===== src/rtl/matrix_pkg.sv =====
// Shared sizing constants and types for the LED matrix column scanner.
package matrix_pkg;
   typedef logic [2:0] column_index_t;
   typedef logic [6:0] column_image_t;

   localparam int            NUM_COLUMNS  = 5;
   localparam int            NUM_ROWS     = 7;
   localparam column_index_t FIRST_COLUMN = 3'd4;
endpackage


===== src/rtl/matrix_scan_tick.sv =====
// Column slot timer: counts SCAN_DIV cycles per slot and flags the
// blanking window at the start of each slot.
module matrix_scan_tick #(
   parameter int SCAN_DIV     = 1000,
   parameter int BLANK_CYCLES = 50
) (
   input  logic clock,
   input  logic reset_n,
   input  logic i_clear,
   output logic o_slot_start,
   output logic o_slot_end,
   output logic o_blanking
);
   localparam int            TW   = (SCAN_DIV > 1) ? $clog2(SCAN_DIV) : 1;
   localparam logic [TW-1:0] LAST = TW'(SCAN_DIV - 1);

   logic [TW-1:0] r_tick;

   // Free-running slot counter, held at zero while cleared.
   always_ff @(posedge clock or negedge reset_n) begin
      if (!reset_n)              r_tick <= '0;
      else if (i_clear)          r_tick <= '0;
      else if (r_tick == LAST)   r_tick <= '0;
      else                       r_tick <= r_tick + TW'(1);
   end

   assign o_slot_start = (r_tick == '0);
   assign o_slot_end   = (r_tick == LAST);
   // Signed compare keeps BLANK_CYCLES=0 a clean "never blank".
   assign o_blanking   = (int'(r_tick) < BLANK_CYCLES);
endmodule


===== src/rtl/matrix_column_scanner.sv =====
// Multiplexes a double-buffered 5x7 image onto the LED matrix one column
// at a time, and toggles the mux view selector every ALT_FRAMES frames.
module matrix_column_scanner
   import matrix_pkg::*;
#(
   parameter int SCAN_DIV     = 1000,
   parameter int BLANK_CYCLES = 50,
   parameter int ALT_FRAMES   = 500
) (
   input  logic                   clock,
   input  logic                   reset_n,
   input  logic                   enable,
   input  logic [NUM_ROWS-1:0]    column_4,
   input  logic [NUM_ROWS-1:0]    column_3,
   input  logic [NUM_ROWS-1:0]    column_2,
   input  logic [NUM_ROWS-1:0]    column_1,
   input  logic [NUM_ROWS-1:0]    column_0,
   output logic [NUM_ROWS-1:0]    row_out,
   output logic [NUM_COLUMNS-1:0] column_select,
   output logic                   frame_start,
   output logic                   alternate_selector
);
   localparam int            FW    = $clog2(ALT_FRAMES) + 1;
   localparam logic [FW-1:0] FLAST = FW'(ALT_FRAMES - 1);

   logic                                  r_active;
   column_index_t                         r_index;
   logic [NUM_COLUMNS-1:0][NUM_ROWS-1:0]  r_shadow;
   logic [FW-1:0]                         r_frame;
   logic                                  r_alt;

   logic                                  w_run;
   logic                                  w_slot_start;
   logic                                  w_slot_end;
   logic                                  w_blanking;
   logic [NUM_COLUMNS-1:0][NUM_ROWS-1:0]  w_inputs;

   assign w_run    = r_active & enable;
   assign w_inputs = {column_4, column_3, column_2, column_1, column_0};

   matrix_scan_tick #(
      .SCAN_DIV     (SCAN_DIV),
      .BLANK_CYCLES (BLANK_CYCLES)
   ) u_tick (
      .clock        (clock),
      .reset_n      (reset_n),
      .i_clear      (~w_run),
      .o_slot_start (w_slot_start),
      .o_slot_end   (w_slot_end),
      .o_blanking   (w_blanking)
   );

   // Scan sequencing: start/stop, column stepping, frame capture and view toggle.
   always_ff @(posedge clock or negedge reset_n) begin
      if (!reset_n) begin
         r_active <= 1'b0;
         r_index  <= FIRST_COLUMN;
         r_shadow <= '0;
         r_frame  <= '0;
         r_alt    <= 1'b0;
      end else if (!r_active) begin
         if (enable) begin
            r_active <= 1'b1;
            r_index  <= FIRST_COLUMN;
            r_shadow <= w_inputs;
         end
      end else if (!enable) begin
         // Abandon the partial frame; only the view selector survives.
         r_active <= 1'b0;
         r_index  <= FIRST_COLUMN;
         r_frame  <= '0;
      end else if (w_slot_end) begin
         if (r_index != '0) begin
            r_index <= r_index - 3'd1;
         end else begin
            r_index  <= FIRST_COLUMN;
            r_shadow <= w_inputs;
            if (r_frame == FLAST) begin
               r_frame <= '0;
               r_alt   <= ~r_alt;
            end else begin
               r_frame <= r_frame + FW'(1);
            end
         end
      end
   end

   // Output decode purely from registered state.
   always_comb begin
      column_select = '0;
      row_out       = '0;
      if (r_active && !w_blanking) begin
         column_select = NUM_COLUMNS'(1) << r_index;
         row_out       = r_shadow[r_index];
      end
      frame_start        = r_active && (r_index == FIRST_COLUMN) && w_slot_start;
      alternate_selector = r_alt;
   end
endmodule


===== config.mk =====
export PLATFORM = ihp-sg13g2
export DESIGN_NAME = matrix_column_scanner
export DESIGN_NICKNAME = d
export VERILOG_FILES = /design/src/rtl/matrix_pkg.sv /design/src/rtl/matrix_scan_tick.sv /design/src/rtl/matrix_column_scanner.sv
export SDC_FILE = /design/constraint.sdc
export NUM_CORES = 1
export LEC_CHECK = 0
export ABC_CLOCK_PERIOD_IN_PS = 3500
export BUFFER_PORTS_ARGS = -buffer_cell sg13g2_buf_4
export CORE_UTILIZATION = 35
export CTS_BUF_LIST = sg13g2_buf_8 sg13g2_buf_16
export DETAILED_ROUTE_END_ITERATION = 10
export PLACE_DENSITY_LB_ADDON = 0.12
export SKIP_LAST_GASP = 1
export SLEW_MARGIN = 20
export SYNTH_ARGS = -nofsm -noshare
export SYNTH_HDL_FRONTEND = slang
export SYNTH_SLANG_ARGS = --single-unit

===== constraint.sdc =====
create_clock -name clock -period 3.5 [get_ports clock]
set_input_delay 0.175 -clock clock [delete_from_list [all_inputs] [get_ports clock]]
set_output_delay 0.175 -clock clock [all_outputs]
set_load 0.1 [all_outputs]

Word-level counts from Yosys, hierarchy flattened
Index checks and enable logic that the tools add are counted.
{ "totals": {"reg_bits": 60, "input_bits": 38, "output_inout_bits": 14, "elab_cells": 59} }
{ "classes": {"add_sub_neg": 3, "magnitude_cmp": 2, "eq_ne": 8, "n_shift": 1, "mux": 21, "n_bitwise": 3, "n_reduce_logical": 11} }
{ "op_table": {"columns": ["op", "count"], "rows": [
  ["2-to-1 mux 35 bit", 5],
  ["2-to-1 mux 10 bit", 6],
  ["binary-select mux 7 bit (select 3 bit)", 1],
  ["adder 10 x 1 -> 10 bit, second input constant", 2],
  ["2-to-1 mux 3 bit", 5],
  ["2-to-1 mux 7 bit", 2],
  ["== test 10 bit, second input constant", 1],
  ["== test 10 x 9 -> 1 bit, second input constant", 1],
  ["logical NOT 10 bit", 1],
  ["< comparator 10 x 6 -> 1 bit, second input constant", 1],
  ["AND reduction 3 bit", 2],
  ["2-to-1 mux 5 bit", 1],
  ["AND reduction 5 bit", 1],
  ["<< shifter 1 x 3 -> 5 bit, first input constant", 1],
  ["< comparator 3 x 4 -> 1 bit, second input constant", 1],
  ["!= test 2 x 1 -> 1 bit, second input constant", 2],
  ["!= test 2 bit, second input constant", 2],
  ["== test 3 bit, second input constant", 1],
  ["logical AND 1 bit", 3],
  ["!= test 3 x 2 -> 1 bit, second input constant", 1],
  ["nonzero test 3 bit", 1],
  ["subtractor 3 x 1 -> 3 bit, second input constant", 1],
  ["inverter 1 bit", 2],
  ["AND reduction 2 bit", 1],
  ["4 further kinds", 4]
]} }

Depth between registers and ports, before layout
Gate-level depths: netlist of run 1.
{ "depth": {"ltp_word": 5, "ltp_mapped": 8, "mapped_depth_nobuf": 5} }

By module
A second synthesis of run 1 with hierarchy kept.
{ "unflattened": {"cells_unflattened": 262, "hier_area_um2": 5439.3} }
{ "by_module_without_submodules": {"columns": ["mod", "n_inst", "cells_each", "area_per_inst_um2", "seq_area_each_um2"], "rows": [
  ["matrix_column_scanner", 1, 202, 4490.3, 2449.4],
  ["matrix_scan_tick", 1, 60, 948.9, 489.9]
]} }

Worst setup path after synthesis of run 1
No wires, ideal clock.
{ "synth_timing": {"kind": "register -> output", "start": "reg r_index[0]", "end": "out row_out[0]", "t_arrival_ps": 1489, "t_required_ps": 3325, "slack_ps": 1836, "stages_incl_launch_ff": 6, "path_buffers": 1, "cell_sequence": "dfrbpq_1 > buf_1 > nor2_1 > and3_1 > nand2_1 > o21ai_1"} }
{ "synth_between": {"elab_chain_len": 3} }
{ "synth_lines": {"columns": ["item", "line", "text"], "rows": [
  ["start: declaration", "matrix_column_scanner.sv:27", "column_index_t r_index;"],
  ["start signal: assignment", "matrix_column_scanner.sv:74", "r_index <= r_index - 3'd1;"],
  ["binary-select mux 7 bit (select 3 bit)", "matrix_column_scanner.sv:94", "row_out = r_shadow[r_index];"],
  ["2-to-1 mux 7 bit (not written as such)", "matrix_column_scanner.sv:94", null],
  ["2-to-1 mux 7 bit", "matrix_column_scanner.sv:92", "if (r_active && !w_blanking) begin"],
  ["end: declaration", "matrix_column_scanner.sv:18", "output logic [NUM_ROWS-1:0] row_out,"]
]} }
Every way passes these cells. The select of a mux whose other input is x is not followed.

Final worst setup path of run 1
{ "layout_timing": {"start": "reg u_tick.r_tick[0]", "end": "reg r_shadow[10] in the netlist's numbering"} }
{ "layout_between": {"elab_chain_len": 3} }
{ "layout_lines": {"columns": ["item", "line", "text"], "rows": [
  ["start: declaration", "matrix_scan_tick.sv:17", "logic [TW-1:0] r_tick;"],
  ["start signal: assignment", "matrix_scan_tick.sv:24", "else r_tick <= r_tick + TW'(1);"],
  ["== test 10 bit", "matrix_scan_tick.sv:28", "assign o_slot_end = (r_tick == LAST);"],
  ["!= test 2 x 1 -> 1 bit (no line)", null, null],
  ["AND reduction 3 bit (no line)", null, null],
  ["end signal: assignment", "matrix_column_scanner.sv:65", "r_shadow <= w_inputs;"],
  ["end signal: assignment", "matrix_column_scanner.sv:77", "r_shadow <= w_inputs;"],
  ["end: declaration", "matrix_column_scanner.sv:28", "logic [NUM_COLUMNS-1:0][NUM_ROWS-1:0] r_shadow;"]
]} }
Every way passes these cells.
A chain may end at the register's enable or synchronous reset.

==> metrics.cfg, run 1 <==
[global_route]
grtUsageTotal=0.0556
grt_max_degree=17
antenna_found_initial=0
grt_pass1_vias=2468
grt_pass1_wl_microns=16100
overflow=0

[floorplanning]
row_count=32
tapCellCount=0
coreArea_sq_um=15200
dieArea_sq_um=25900
ios=52
initial_core_util=0.367
fp.dieH_microns=161
die_w_microns=161

[placement]
place_congestion=0.471
dp_cells=335
detailed_place_hpwl_microns=7320
portBuffers=51

[setup_path]
cp.arrival_ns=2.05
path_max_fanout=8
path_delay_family=simple AND/OR/NAND/NOR gates
path_class=reg2reg
cp_num_buf_inv=2
critPathMaxStageDelay_ns=0.32
crit_path_frequent_cell=buf_1
cp-start-kind=flip-flop
crit_slowest_cell=nor4_2
endpoint_kind=flip-flop
worstPathCellList=nand3_1, nor4_2, nand2_2, a21o_1, buf_1, buf_1, mux2_2
required_ns=3.67

[cts]
numCtsBuffers=17
clock_latency_ns=0.29
cts.sinks=60
ctsResizeCount=0
cts_tree=done
htree_levels=4
clkTransAtPathRegs_ns=0.03
clk_path_buf_depth=2
clk_root_buffer_cell=buf_8
cts_setup_buffers=0

[yosys]
synth.yosys.seq_area_share=0.529
syn_area_per_cell_sq_um=20.3
synthDistinctLibCells=33
syn_inst=274
netlist_area_sq_um=5560
synth_fp_nets=312
ys_ff_latch=60
ys_warn_count=1

[cells_and_area]
final_common_cell=dfrbpq_1
layout.cells.non_filler=357
layout_common_cells=60 x dfrbpq_1, 51 x buf_4, 32 x mux2_1, 23 x nand2_1, 22 x buf_1
diodes=0
nets=393
area_growth_pct=26.5
drive_gt1_frac=0.221
n_fill_cell=868

[power]
ir_drop_mv=2.15
p_leak_nw=562
p_per_area_nw_per_um2=300

[detailed_routing]
drc=0
wl_metal3_microns=4420
vias=2176
metal2Wirelength_microns=5180
route.metal4.wl_microns=81
viasPerCell=6.10
ant_nets=0
wl_microns=9680
firstDrtPassIters=4
wl_per_cell_microns=27.1
drt-initial-drc-count=107

[timing]
finalClockSkew_ns=0.00465
fin_crit_ns=1.88
fin_crit_sh=0.537
setup-tns-final_ns=0
final-setup-viol-count=0
max_freq_mhz=532
worstMarginPinSlew_ns=0.337
relSlewSlack=0.866
rsz0062_at_grt=false
slew_violations=0
drv_fanout=1
finalHoldViolCount=0

[min_path]
min_path_type=in2reg

[run_status]
status=finished with violations
violations=fanout limit

[run]
cap_viol_max_count=0

## routing by layer
layer   vias up  track usage  share of wire
Metal2      980        0.136           0.53
Metal5        -            0              0
Metal4        0            0         0.0084
Metal1     1184            -              -
Metal3       12       0.0916           0.46
## worst reg2reg max path: stages (launching register included)
cell and delay (ns):
dfrbpq_1 0.23, nand3_1 0.21, nor4_2 0.32, nand2_2 0.13, a21o_1 0.23, buf_1 0.22
buf_1 0.23, mux2_2 0.19
## flip-flops by register name, summed over array words and instances, names as in the netlist
register	flops
r_frame	10
r_shadow	35
alternate_selector	1
u_tick.r_tick	10
r_index	3
r_active	1
## logic make-up after synthesis
family	share of synthesized area
AOI/OAI and AO/OA	0.0555
xor gates and xnor gates	0.0235
buffers and inverters	0.0542
DFF	0.529
muxes	0.170
and+or+nand+nor	0.167
## synthesized netlist by cell type
| master | number | share of area |
|---|---|---|
| a21oi_1 | 8 | 0.013 |
| nand2_1 | 23 | 0.030 |
| nand3b_1 | 1 | 0.0023 |
| nand4_1 | 4 | 0.0078 |
| or3_2 | 1 | 0.0026 |
| inv_2 | 1 | 0.0013 |
| nand2b_1 | 5 | 0.0082 |
| or2_2 | 2 | 0.0039 |
| and2_1 | 5 | 0.0082 |
| mux2_1 | 32 | 0.10 |
| and4_1 | 3 | 0.0078 |
| nand2_2 | 1 | 0.0020 |
| and3_1 | 5 | 0.011 |
| a22oi_1 | 4 | 0.0078 |
| xor2_1 | 4 | 0.010 |
| nor4_2 | 1 | 0.0039 |
| nand3_1 | 13 | 0.021 |
| mux2_2 | 5 | 0.018 |
| buf_1 | 8 | 0.010 |
| mux4_1 | 7 | 0.048 |
| nor2_1 | 20 | 0.026 |
| xnor2_1 | 5 | 0.013 |
| inv_1 | 14 | 0.014 |
| dfrbpq_1 | 60 | 0.53 |
| nor2b_1 | 6 | 0.0098 |
| or4_1 | 1 | 0.0026 |
| nor3_1 | 8 | 0.013 |
| buf_16 | 3 | 0.024 |
| buf_8 | 1 | 0.0042 |
| nor4_1 | 2 | 0.0039 |
| a21o_1 | 3 | 0.0069 |
| or3_1 | 1 | 0.0023 |
| o21ai_1 | 17 | 0.028 |
## layout make-up
type | instances | area, sq um | share of cell area
flip-flops and latches | 60 | 2940 | 0.418
multi-input cells | 187 | 2320 | 0.330
repair buffers | 74 | 916 | 0.130
clock buffers | 17 | 749 | 0.107
inverters | 15 | 83.5 | 0.0119
clock inverters | 4 | 21.8 | 0.00310
## stage by stage
stage                     hold slack, ns  setup WS (ns)  cell area [sq um]  utilization  power, W
after floorplan                    0.207           1.84               5560            -   0.00112
after global placement             0.274           1.68               6240        0.412   0.00117
after detailed placement           0.276           1.60               6240        0.412   0.00117
after CTS                         0.0569           1.56               7030        0.464   0.00212
after global routing              0.0452           1.41               7030        0.464   0.00217
final                             0.0754           1.62               7030        0.464   0.00211
## where the power goes
group	switching (W)	internal (W)	total, W
clock	0.000256	0.000685	0.000941
combinational	0.0000488	0.0000774	0.000126
sequential	0.0000269	0.00101	0.00104
## timing repair
item,4_1_cts,5_1_grt
hold buffers,1,0
hold endpoints to repair,1,0
endpoints found under the setup margin,0,0
## worst paths after layout
| kind | from | end | slack [ns] | cells after the start |
|---|---|---|---|---|
| max | u_tick.r_tick[0]$_DFF_PN0_ | r_shadow[10]$_DFFE_PN0P_ | 1.62 | 7 |
| min | column_0[2] | r_shadow[2]$_DFFE_PN0P_ | 0.08 | 2 |
| max reg2reg | u_tick.r_tick[0]$_DFF_PN0_ | r_shadow[10]$_DFFE_PN0P_ | 1.62 | 7 |
| min reg2reg | alternate_selector$_DFFE_PN0P_ | alternate_selector$_DFFE_PN0P_ | 0.28 | 1 |
| max in group asynchronous | reset_n | r_shadow[29]$_DFFE_PN0P_ | 2.62 | 4 |
| min in group asynchronous | reset_n | u_tick.r_tick[0]$_DFF_PN0_ | 0.10 | 1 |
Power figures use the tool's default switching activity.
==> run 2, diff against run 1 <==
Settings changed: ABC_CLOCK_PERIOD_IN_PS 3500 to 1700.
Clock period 3.5 ns to 1.7 ns, I/O delays scaled along.
==> metrics.cfg, run 2 (synthesized netlist as in run 1, its figures left out) <==
[timing]
slew_violations=0
fin_crit_ns=1.51
final-setup-viol-count=0
finalClockSkew_ns=0.0199
rsz0062_at_grt=false
fin_crit_sh=0.887
relSlewSlack=0.857
setup-tns-final_ns=0
worstMarginPinSlew_ns=0.358
drv_fanout=1
finalHoldViolCount=0
max_freq_mhz=663

[cells_and_area]
largest_reg_flops=35
multi_input_area_sq_um=2320
drive_gt1_frac=0.214
layout_common_cells=59 x dfrbpq_1, 51 x buf_4, 35 x dlygate4sd3_1, 32 x mux2_1, 26 x buf_1
final_common_cell=dfrbpq_1
top_regs=r_shadow: 35 flops, r_frame: 10 flops, u_tick.r_tick: 10 flops
n_fill_cell=852
layout.cells.non_filler=398
postLayoutCellArea_sq_um=7660
area_growth_pct=37.9
diodes=0
largest_register=r_shadow
nets=434
seqCellArea_sq_um=2940

[power]
p_comb_frac=0.071
ir_drop_mv=43.0
cell_internal_pwr_w=0.00369
pwr-share-seq=0.487
p_per_area_nw_per_um2=573
power.switching_w=0.000692
clockPowerShare=0.442
p_leak_nw=534
p_sw_frac=0.158

[floorplanning]
tapCellCount=0
row_count=32
die_w_microns=161
fp.dieH_microns=161
ios=52
dieArea_sq_um=25900
coreArea_sq_um=15200
initial_core_util=0.367

[global_route]
grtUsageTotal=0.0577
grt_max_degree=17
overflow=0
grt_pass1_wl_microns=16700
antenna_found_initial=0
grt_pass1_vias=2572

[detailed_routing]
drc=0
drt-initial-drc-count=90
ant_nets=0
vias=2261
viasPerCell=5.68
wl_microns=10200
firstDrtPassIters=4
wl_per_cell_microns=25.7

[cts]
clock_latency_ns=0.30
numCtsBuffers=17
cts.sinks=60
clk_root_buffer_cell=buf_8
htree_levels=4
clkTransAtPathRegs_ns=0.03
clk_path_buf_depth=2
cts_tree=done

[setup_path]
cp-start-kind=flip-flop
path_class=reg2reg
cp.arrival_ns=1.68
path_max_fanout=8
required_ns=1.87
endpoint_kind=flip-flop

[run_status]
violations=fanout limit
status=finished with violations

[placement]
place_congestion=0.469
dp_cells=338
detailed_place_hpwl_microns=7480
portBuffers=51
placed_cell_area_sq_um=6260

[run]
cap_viol_max_count=0

[min_path]
min_path_type=in2reg

run 2: timing repair:
action,CTS,global route
pin swaps,0,2
gates resized for setup,2,2
setup endpoints to repair,10,10
setup buffers,1,3
hold endpoints to repair,38,0
hold buffers,35,0
run 2: per-layer routing:
| metal | vias to the layer above | global-route usage | wire length [microns] |
|---|---|---|---|
| Metal1 | 1262 | - | - |
| Metal2 | 989 | 0.143 | 5540 |
| Metal3 | 10 | 0.0933 | 4640 |
| Metal4 | 0 | 0 | 63 |
| Metal5 | - | 0 | 0 |
run 2: per-stage QoR:
stage	total power, W	utilization	hold WS [ns]	worst slack (ns)
after global placement	0.00241	0.413	0.208	0.195
after detailed placement	0.00242	0.413	0.210	0.166
after CTS	0.00442	0.503	0.00230	0.0749
after global routing	0.00454	0.506	0.0170	0.0124
after floorplan	0.00232	-	0.117	0.126
final	0.00439	0.506	0.0164	0.192
run 2: area by class of cell:
class / count / area share
clock buffer: 17 / 0.0978
inverter: 15 / 0.0109
multi-input combinational: 187 / 0.303
timing repair buffer: 115 / 0.201
sequential: 60 / 0.384
clock inverter: 4 / 0.00284
run 2: power groups by stage:
stage	combinational, W	sequential [W]	clock [W]
after floorplan	0.000180	0.00214	0
after global placement	0.000259	0.00215	0
after detailed placement	0.000263	0.00215	0
after CTS	0.000314	0.00214	0.00196
after global routing	0.000344	0.00215	0.00204
final	0.000312	0.00214	0.00194
run 2: final timing paths:
kind | startpoint | depth (start not counted) | slack, ns | endpoint
worst max-delay path | u_tick.r_tick[0]$_DFF_PN0_ | 7 | 0.19 | r_frame[3]$_DFFE_PN0P_
worst min-delay path | column_1[4] | 2 | 0.02 | r_shadow[11]$_DFFE_PN0P_
worst max register to register | u_tick.r_tick[0]$_DFF_PN0_ | 7 | 0.19 | r_frame[3]$_DFFE_PN0P_
worst min register to register | alternate_selector$_DFFE_PN0P_ | 1 | 0.27 | alternate_selector$_DFFE_PN0P_
max in group asynchronous | reset_n | 4 | 0.78 | r_shadow[31]$_DFFE_PN0P_
min in group asynchronous | reset_n | 2 | 0.37 | r_shadow[17]$_DFFE_PN0P_
run 2: critical path, stage by stage (launching register included):
cell and delay (ns):
dfrbpq_1 0.23, nand3_1 0.21, nor4_2 0.18, buf_1 0.17, a22oi_1 0.16, buf_1 0.18
and2_1 0.11, or3_1 0.14
==> run 3, diff against run 2 <==
--- a/config.mk
+++ b/config.mk
@@ -9,3 +9,3 @@
 export BUFFER_PORTS_ARGS = -buffer_cell sg13g2_buf_4
-export CORE_UTILIZATION = 35
+export CORE_UTILIZATION = 45
 export CTS_BUF_LIST = sg13g2_buf_8 sg13g2_buf_16
@@ -14,3 +14,3 @@
 export SKIP_LAST_GASP = 1
-export SLEW_MARGIN = 20
+export SLEW_MARGIN = 10
 export SYNTH_ARGS = -nofsm -noshare
--- a/constraint.sdc
+++ b/constraint.sdc
@@ -3,2 +3,2 @@
 set_output_delay 0.085 -clock clock [all_outputs]
-set_load 0.1 [all_outputs]
+set_load 0.005 [all_outputs]
==> metrics.cfg, run 3 (synthesized netlist as in run 1, its figures left out) <==
[run_status]
status=finished with violations
violations=fanout limit

[cells_and_area]
largest_register=r_shadow
n_fill_cell=575
largest_reg_flops=35
final_common_cell=dfrbpq_1
drive_gt1_frac=0.201
fin_util=0.635
layout_common_cells=60 x dfrbpq_1, 51 x buf_4, 37 x dlygate4sd3_1, 32 x mux2_1, 30 x buf_1
top_regs=r_shadow: 35 flops, r_frame: 10 flops, u_tick.r_tick: 10 flops
area_growth_pct=38.3
diodes=0
layout.cells.non_filler=402
nets=438

[detailed_routing]
ant_nets=0
drc=0
vias=2352
routed.top_layer=Metal4
wl_microns=10000
route.metal4.wl_microns=175
wl_metal3_microns=4190
wl_per_cell_microns=24.9
drt-initial-drc-count=134
metal2Wirelength_microns=5660
viasPerCell=5.85
firstDrtPassIters=4

[timing]
rsz0062_at_grt=false
slew_violations=0
finalClockSkew_ns=0.00568
worst_slack_ns=0.150
worstMarginPinSlew_ns=0.362
max_freq_mhz=645
fin_crit_sh=0.912
drv_fanout=1
setup-tns-final_ns=0
finalHoldViolCount=0
relSlewSlack=0.855
final-setup-viol-count=0
fin_crit_ns=1.55

[setup_path]
required_ns=1.62
critPathMaxStageDelay_ns=0.28
cp.arrival_ns=1.47
path_max_fanout=8
ff2ff_setup_slack_ns=0.22
cp_num_buf_inv=3
path_delay_family=buffers and inverters
worstPathCellList=buf_1, buf_1, mux4_1, nand2_1, o21ai_1, buf_4
endpoint_kind=output port
path_class=reg2out
crit_path_frequent_cell=buf_1
cp-start-kind=flip-flop
crit_slowest_cell=mux4_1

[cts]
cts_tree=done
clkTransAtPathRegs_ns=0.03
clk_path_buf_depth=2
htree_levels=4
numCtsBuffers=17
clock_latency_ns=0.29
cts.sinks=60
clk_root_buffer_cell=buf_8
cts_setup_buffers=0

[placement]
dp_cells=344
dpl_worst_slack_ns=0.208
portBuffers=51
detailed_place_hpwl_microns=7270
place_congestion=0.472

[global_route]
antenna_found_initial=0
grt_pass1_vias=2612
grt_max_degree=17
grt_pass1_wl_microns=16500
grtUsageTotal=0.0688
overflow=0

[floorplanning]
initial_core_util=0.459
die_w_microns=146
fp.dieH_microns=146
dieArea_sq_um=21300
tapCellCount=0
row_count=29
ios=52
coreArea_sq_um=12100

[power]
p_leak_nw=350
pwr-share-seq=0.488
p_total_w=0.00438
p_comb_frac=0.071
clockPowerShare=0.442
power.switching_w=0.000686
cell_internal_pwr_w=0.00370
p_per_area_nw_per_um2=571
p_sw_frac=0.156
ir_drop_mv=9.33

[run]
cap_viol_max_count=0

[min_path]
min_path_type=reg2reg

## run 3: repair_timing
action	in CTS	in global routing
resized for setup	0	1
endpoints found under the hold margin	37	1
hold buffers	36	1
endpoints found under the setup margin	0	4
## run 3: per-stage QoR
stage | hold slack (ns) | instance area, sq um
after global routing | 0.286 | 7680
after global placement | 0.214 | 6310
after floorplan | 0.117 | 5560
after CTS | 0.00256 | 7660
final | 0.275 | 7680
after detailed placement | 0.213 | 6310
## run 3: path summary, 6_finish.rpt
check	from	to	cells after the start
min in group asynchronous	reset_n	r_shadow[17]$_DFFE_PN0P_	2
setup / recovery	r_index[0]$_DFFE_PN0P_	row_out[4]	6
hold / removal	alternate_selector$_DFFE_PN0P_	alternate_selector$_DFFE_PN0P_	1
setup reg to reg	u_tick.r_tick[0]$_DFF_PN0_	r_shadow[10]$_DFFE_PN0P_	6
hold reg to reg	alternate_selector$_DFFE_PN0P_	alternate_selector$_DFFE_PN0P_	1
max in group asynchronous	reset_n	r_shadow[28]$_DFFE_PN0P_	4
## run 3: power by group through the flow
stage | logic, W | clock network [W] | registers (W)
4_1_cts | 0.000309 | 0.00196 | 0.00214
3_5_place_dp | 0.000255 | 0 | 0.00215
3_3_place_gp | 0.000252 | 0 | 0.00215
6_report | 0.000310 | 0.00194 | 0.00214
2_1_floorplan | 0.000174 | 0 | 0.00214
5_1_grt | 0.000338 | 0.00202 | 0.00215
## run 3: area by class of cell
| cell class | instances | area [sq um] | share of cell area |
|---|---|---|---|
| repair buffers | 119 | 1570 | 0.204 |
| inverters | 15 | 83.5 | 0.0109 |
| clock buffers | 17 | 749 | 0.0975 |
| multi-input cells | 187 | 2320 | 0.302 |
| flip-flops and latches | 60 | 2940 | 0.383 |
| clock inverters | 4 | 21.8 | 0.00283 |
## run 3: layer usage
layer	track usage	vias to the layer above
Metal5	0	-
Metal4	0.00152	0
Metal3	0.0998	15
Metal2	0.185	1065
Metal1	-	1272
